==> config.mk <==
export PLATFORM = asap7
export DESIGN_NAME = apb_slv_memory_ws
export DESIGN_NICKNAME = d
export VERILOG_FILES = /design/src/rtl/apb_slv_memory_ws.sv
export SDC_FILE = /design/constraint.sdc
export NUM_CORES = 2
export LEC_CHECK = 0
export ABC_AREA = 1
export BUFFER_PORTS_ARGS = -buffer_cell BUFx2_ASAP7_75t_R
export CAP_MARGIN = 20
export CORE_UTILIZATION = 50
export CORNER = WC
export DETAILED_ROUTE_END_ITERATION = 7
export GPL_TIMING_DRIVEN = 0
export PLACE_DENSITY = 0.68
export SLEW_MARGIN = 20
export SYNTH_ARGS = -nofsm -noshare
export SYNTH_HDL_FRONTEND = slang
export SYNTH_SLANG_ARGS = --single-unit
==> constraint.sdc <==
# times in ps, capacitances in fF
create_clock -name PCLK -period 770 [get_ports PCLK]
set_input_delay 38.5 -clock PCLK [delete_from_list [all_inputs] [get_ports PCLK]]
set_output_delay 38.5 -clock PCLK [all_outputs]
set_load 2 [all_outputs]
==> src/rtl/apb_slv_memory_ws.sv <==
// APB4 slave memory with a programmable wait-state count, byte-strobe writes and PSLVERR on bad accesses.
// Optional write protection of the low WPROT_LIMIT words is enabled by defining APB_MEM_WPROT_EN.
module apb_slv_memory_ws #(
    parameter int DATA_SIZE   = 32,
    parameter int ADDR_SIZE   = 8,
    parameter int DEPTH       = 64,
    parameter int WAIT_STATES = 2,
    parameter int WPROT_LIMIT = 4
) (
    input  logic                   PCLK,
    input  logic                   PRESETn,
    input  logic [ADDR_SIZE-1:0]   PADDR,
    input  logic                   PSEL,
    input  logic                   PENABLE,
    input  logic                   PWRITE,
    input  logic [DATA_SIZE-1:0]   PWDATA,
    input  logic [DATA_SIZE/8-1:0] PSTROBE,
    output logic                   PREADY,
    output logic [DATA_SIZE-1:0]   PRDATA,
    output logic                   PSLVERR
);

    localparam int NUM_LANES = DATA_SIZE / 8;
    localparam int IDX_W     = (DEPTH > 1) ? $clog2(DEPTH) : 1;

`ifdef APB_MEM_WPROT_EN
    localparam bit PROT_EN = 1'b1;
`else
    localparam bit PROT_EN = 1'b0;
`endif

    typedef enum logic [1:0] {
        S_IDLE,
        S_WAIT,
        S_DONE
    } state_t;

    state_t               r_state;
    state_t               w_nextState;
    logic [3:0]           r_cnt;
    logic [3:0]           w_nextCnt;
    logic                 w_eval;
    logic                 w_commit;
    logic                 w_outOfRange;
    logic                 w_err;
    logic [IDX_W-1:0]     w_idx;
    logic                 r_pready;
    logic                 r_pslverr;
    logic [DATA_SIZE-1:0] r_prdata;
    logic [DATA_SIZE-1:0] r_mem [DEPTH];

    assign w_idx        = PADDR[IDX_W-1:0];
    assign w_outOfRange = 32'(PADDR) >= 32'(DEPTH);
    assign w_err        = w_outOfRange | (PROT_EN & PWRITE & (32'(PADDR) < 32'(WPROT_LIMIT)));

    always_ff @(posedge PCLK or negedge PRESETn) begin
        if (!PRESETn) begin
            r_state <= S_IDLE;
            r_cnt   <= 4'd0;
        end else begin
            r_state <= w_nextState;
            r_cnt   <= w_nextCnt;
        end
    end

    // A fresh setup phase in WAIT restarts the wait count; dropping PSEL abandons the transfer.
    always_comb begin
        w_nextState = r_state;
        w_nextCnt   = r_cnt;
        w_eval      = 1'b0;
        w_commit    = 1'b0;
        case (r_state)
            S_IDLE: begin
                if (PSEL && !PENABLE) begin
                    w_nextState = S_WAIT;
                    w_nextCnt   = 4'(WAIT_STATES);
                end
            end
            S_WAIT: begin
                if (!PSEL) begin
                    w_nextState = S_IDLE;
                end else if (!PENABLE) begin
                    w_nextCnt = 4'(WAIT_STATES);
                end else if (r_cnt != 4'd0) begin
                    w_nextCnt = r_cnt - 4'd1;
                end else begin
                    w_nextState = S_DONE;
                    w_eval      = 1'b1;
                end
            end
            S_DONE: begin
                w_nextState = S_IDLE;
                w_commit    = PSEL & PENABLE & PWRITE & ~r_pslverr;
            end
            default: begin
                w_nextState = S_IDLE;
            end
        endcase
    end

    // Response is latched when the wait count expires so it is stable for the whole PREADY cycle.
    always_ff @(posedge PCLK or negedge PRESETn) begin
        if (!PRESETn) begin
            r_pready  <= 1'b0;
            r_pslverr <= 1'b0;
            r_prdata  <= '0;
        end else begin
            r_pready  <= w_eval;
            r_pslverr <= w_eval & w_err;
            if (w_eval) begin
                r_prdata <= (!w_err && !PWRITE) ? r_mem[w_idx] : '0;
            end
        end
    end

    always_ff @(posedge PCLK) begin
        if (w_commit) begin
            for (int i = 0; i < NUM_LANES; i++) begin
                if (PSTROBE[i]) begin
                    r_mem[w_idx][8*i +: 8] <= PWDATA[8*i +: 8];
                end
            end
        end
    end

    assign PREADY  = r_pready;
    assign PSLVERR = r_pslverr;
    assign PRDATA  = r_prdata;

endmodule
==> impl_metrics.ini <==
[grt]
grt.overflow.total = 0
grt_max_degree = 23
grt_pass1_vias = 94900
groute.usage.overall_pct = 15.7
grt_pass1_wl_um = 64600

[placement]
place.gp.congestion = 0.645
dp_slack_ps = 144
portBuffers = 79
post-dp-hpwl_um = 36900

[timing]
fin_crit_ps = 594
relSlewSlack_pct = 19.3
drv_slew = 0
hold_viol_final = 0
setup_viol = 0
layout_worst_path_cycle_share_pct = 77.2
whs_ps = 22.6
rsz0062_at_grt = false
fin_tns_setup_ps = 0
setup_slack_ps = 176
worst_clock_skew_ps = 21.9
max_freq_ghz = 1.68
worstMarginPinSlew_ps = 258

[pwr]
totalPowerFinal_mw = 5.41
leakagePower_nw = 23800
netSwitchingFraction_pct = 22.8
power.switching_mw = 1.23
clock_power_share_pct = 46.0
p_int_mw = 4.15
seq_power_share_pct = 46.8
power.density_mw_per_mm2 = 3100
ir_drop_v = 0.00257
comb_power_share_pct = 7.3

[cells_and_area]
final_cell_mix = NOR2x1 (2197), NAND2x1 (2122), INVx1 (2080)
layout.nets = 14100
area_delta_synth_final_pct = 6.80
drive_gt1_share_pct = 14.3
diodes = 0
mostFrequentLayoutCell = NOR2x1

[synth]
ys_ff_latch = 2088
synth_area_leader_cell = DFFHQNx1
synthTopCellsByArea = DFFHQNx1 (37%), NOR2x1 (12%), NAND2x1 (11%)
synth_top_cell_area_share_pct = 36.5
avgSynthCellArea_um2 = 0.119
seq_area_frac_synth_pct = 37.4
synth_flop_cell = DFFHQNx1
synth_warnings = 1
syn_area_mm2 = 0.00164
syn_inst = 13700
synth-async-reset-ratio_pct = 1.92
synth_cell_types = 34

[job]
cap_violations = 0

[clock_tree]
clk_pin_slew_ps = 22
cts_sinks = 2088
clk_path_buf_depth = 4
cts_tree = done
worstSkewPairLatency_ps = 180
post_cts.repair.setup_buffers = 0
cts_root_buffer = BUFx16f
htree_levels = 3
cts_buffers = 125

[die]
io_pins = 83
fp.dieW_um = 59.2
die_area_mm2 = 0.00350
initial_core_util_pct = 50.2
core_area_mm2 = 0.00325
die_h_um = 59.2
rows = 211

[critical_path]
required_ps = 906
regToRegStartpoint = r_cnt[0]
endpoint_kind = flop
critPathLaunch = r_cnt[0]
crit_type = flop to flop
crit_path_start_kind = flop
path_max_fanout = 10
cp_data_arrival_time_ps = 731

[routing]
drc = 0
viasPerCell = 7.68
vias = 114000
drt_iter0_drc = 2015
drt-pass1-iter-count = 5
drt_wl_total_um = 47000
postRouteAntennaNets = 0
routedWlPerCell_um = 3.17

[hold_path]
min_from = PWDATA[23]
min_path_type = input pin to flop

[outcome]
status = complete, no violations
-- flip-flops by register name, summed over array words and instances (netlist names) --
| signal | cells |
|---|---|
| r_mem | 2048 |
| PRDATA | 32 |
| r_cnt | 4 |
| r_state | 2 |
| PREADY | 1 |
| PSLVERR | 1 |
-- synth_stat cells, types with 145 or more instances --
master    count
AO21x1     1757
BUFx6f      145
NAND2x1    2122
BUFx2       278
OAI21x1     570
DFFHQNx1   2048
AOI21x1    1264
BUFx3       319
AO21x2      266
NAND2x2     259
INVx1      2103
NOR2x1     2197
-- through the flow --
stage	instances	utilization, %	instance area [um^2]
floorplan	13700	-	1640
global placement	14500	51.0	1660
detailed placement	14500	51.3	1670
CTS	14800	53.7	1750
global route	14800	53.7	1750
finish	14800	53.7	1750
-- cells by family after synthesis --
logic type / after synthesis / share of synthesized area (%)
AND/OR/NAND/NOR: 4693 / 26.2
AO/OA/AOI/OAI: 3895 / 24.4
buffers and inverters: 3025 / 11.9
flip-flops: 2088 / 37.4
XOR/XNOR: 1 / 0.00981
other: 1 / 0.00267
-- metal layers --
| layer | wire length, um | global-route usage [%] | share of wire (%) | vias up |
|---|---|---|---|---|
| M2 | 17300 | 37.0 | 37 | 63400 |
| M1 | - | - | - | 42800 |
| M6 | 105 | 0.272 | 0.22 | 4 |
| M3 | 21500 | 30.5 | 46 | 6905 |
| M7 | 1 | 0 | 0.0021 | - |
| M5 | 1290 | 2.69 | 2.7 | 33 |
| M4 | 6750 | 6.76 | 14 | 647 |
-- critical path, stage by stage, from the launching register on --
cell and delay (ps):
DFFASRHQNx1 114, NAND3x1 37, OR3x1 48, BUFx2 57
OR3x1 55, BUFx2 30, BUFx2 54, BUFx2 89
OAI21x1 48
-- what timing repair did --
item	CTS	global route
gates resized for setup	0	0
hold endpoints to repair	305	4
hold buffers	89	1
-- power groups by stage --
stage	logic, mW	registers (mW)	clock network, mW
after floorplan	0.268	2.61	0
after global placement	0.372	2.61	0
after detailed placement	0.381	2.61	0
after CTS	0.388	2.53	2.48
after global routing	0.401	2.53	2.55
final	0.394	2.53	2.48
-- final timing paths --
check                           slack [ps]             to  cells after the start
worst max-delay path                   176     PRDATA[28]                      8
worst min-delay path                    23  r_mem[63][23]                      6
worst max register to register         176     PRDATA[28]                      8
worst min register to register          85       r_cnt[2]                      1
max in group asynchronous              625     PRDATA[11]                     10
min in group asynchronous               39     r_state[1]                      9
-- cell type report --
class / count / area, um^2
fillers: 18000 / 1510
flip-flops and latches: 2088 / 612
clock inverters: 21 / 2.25
tie cells: 40 / 1.75
well taps: 635 / 18.5
repair buffers: 214 / 20.6
plain buffers: 917 / 102
inverters: 2108 / 92.7
clock buffers: 208 / 67.8
multi-input cells: 8589 / 828
(Power assumes the default switching activity.)
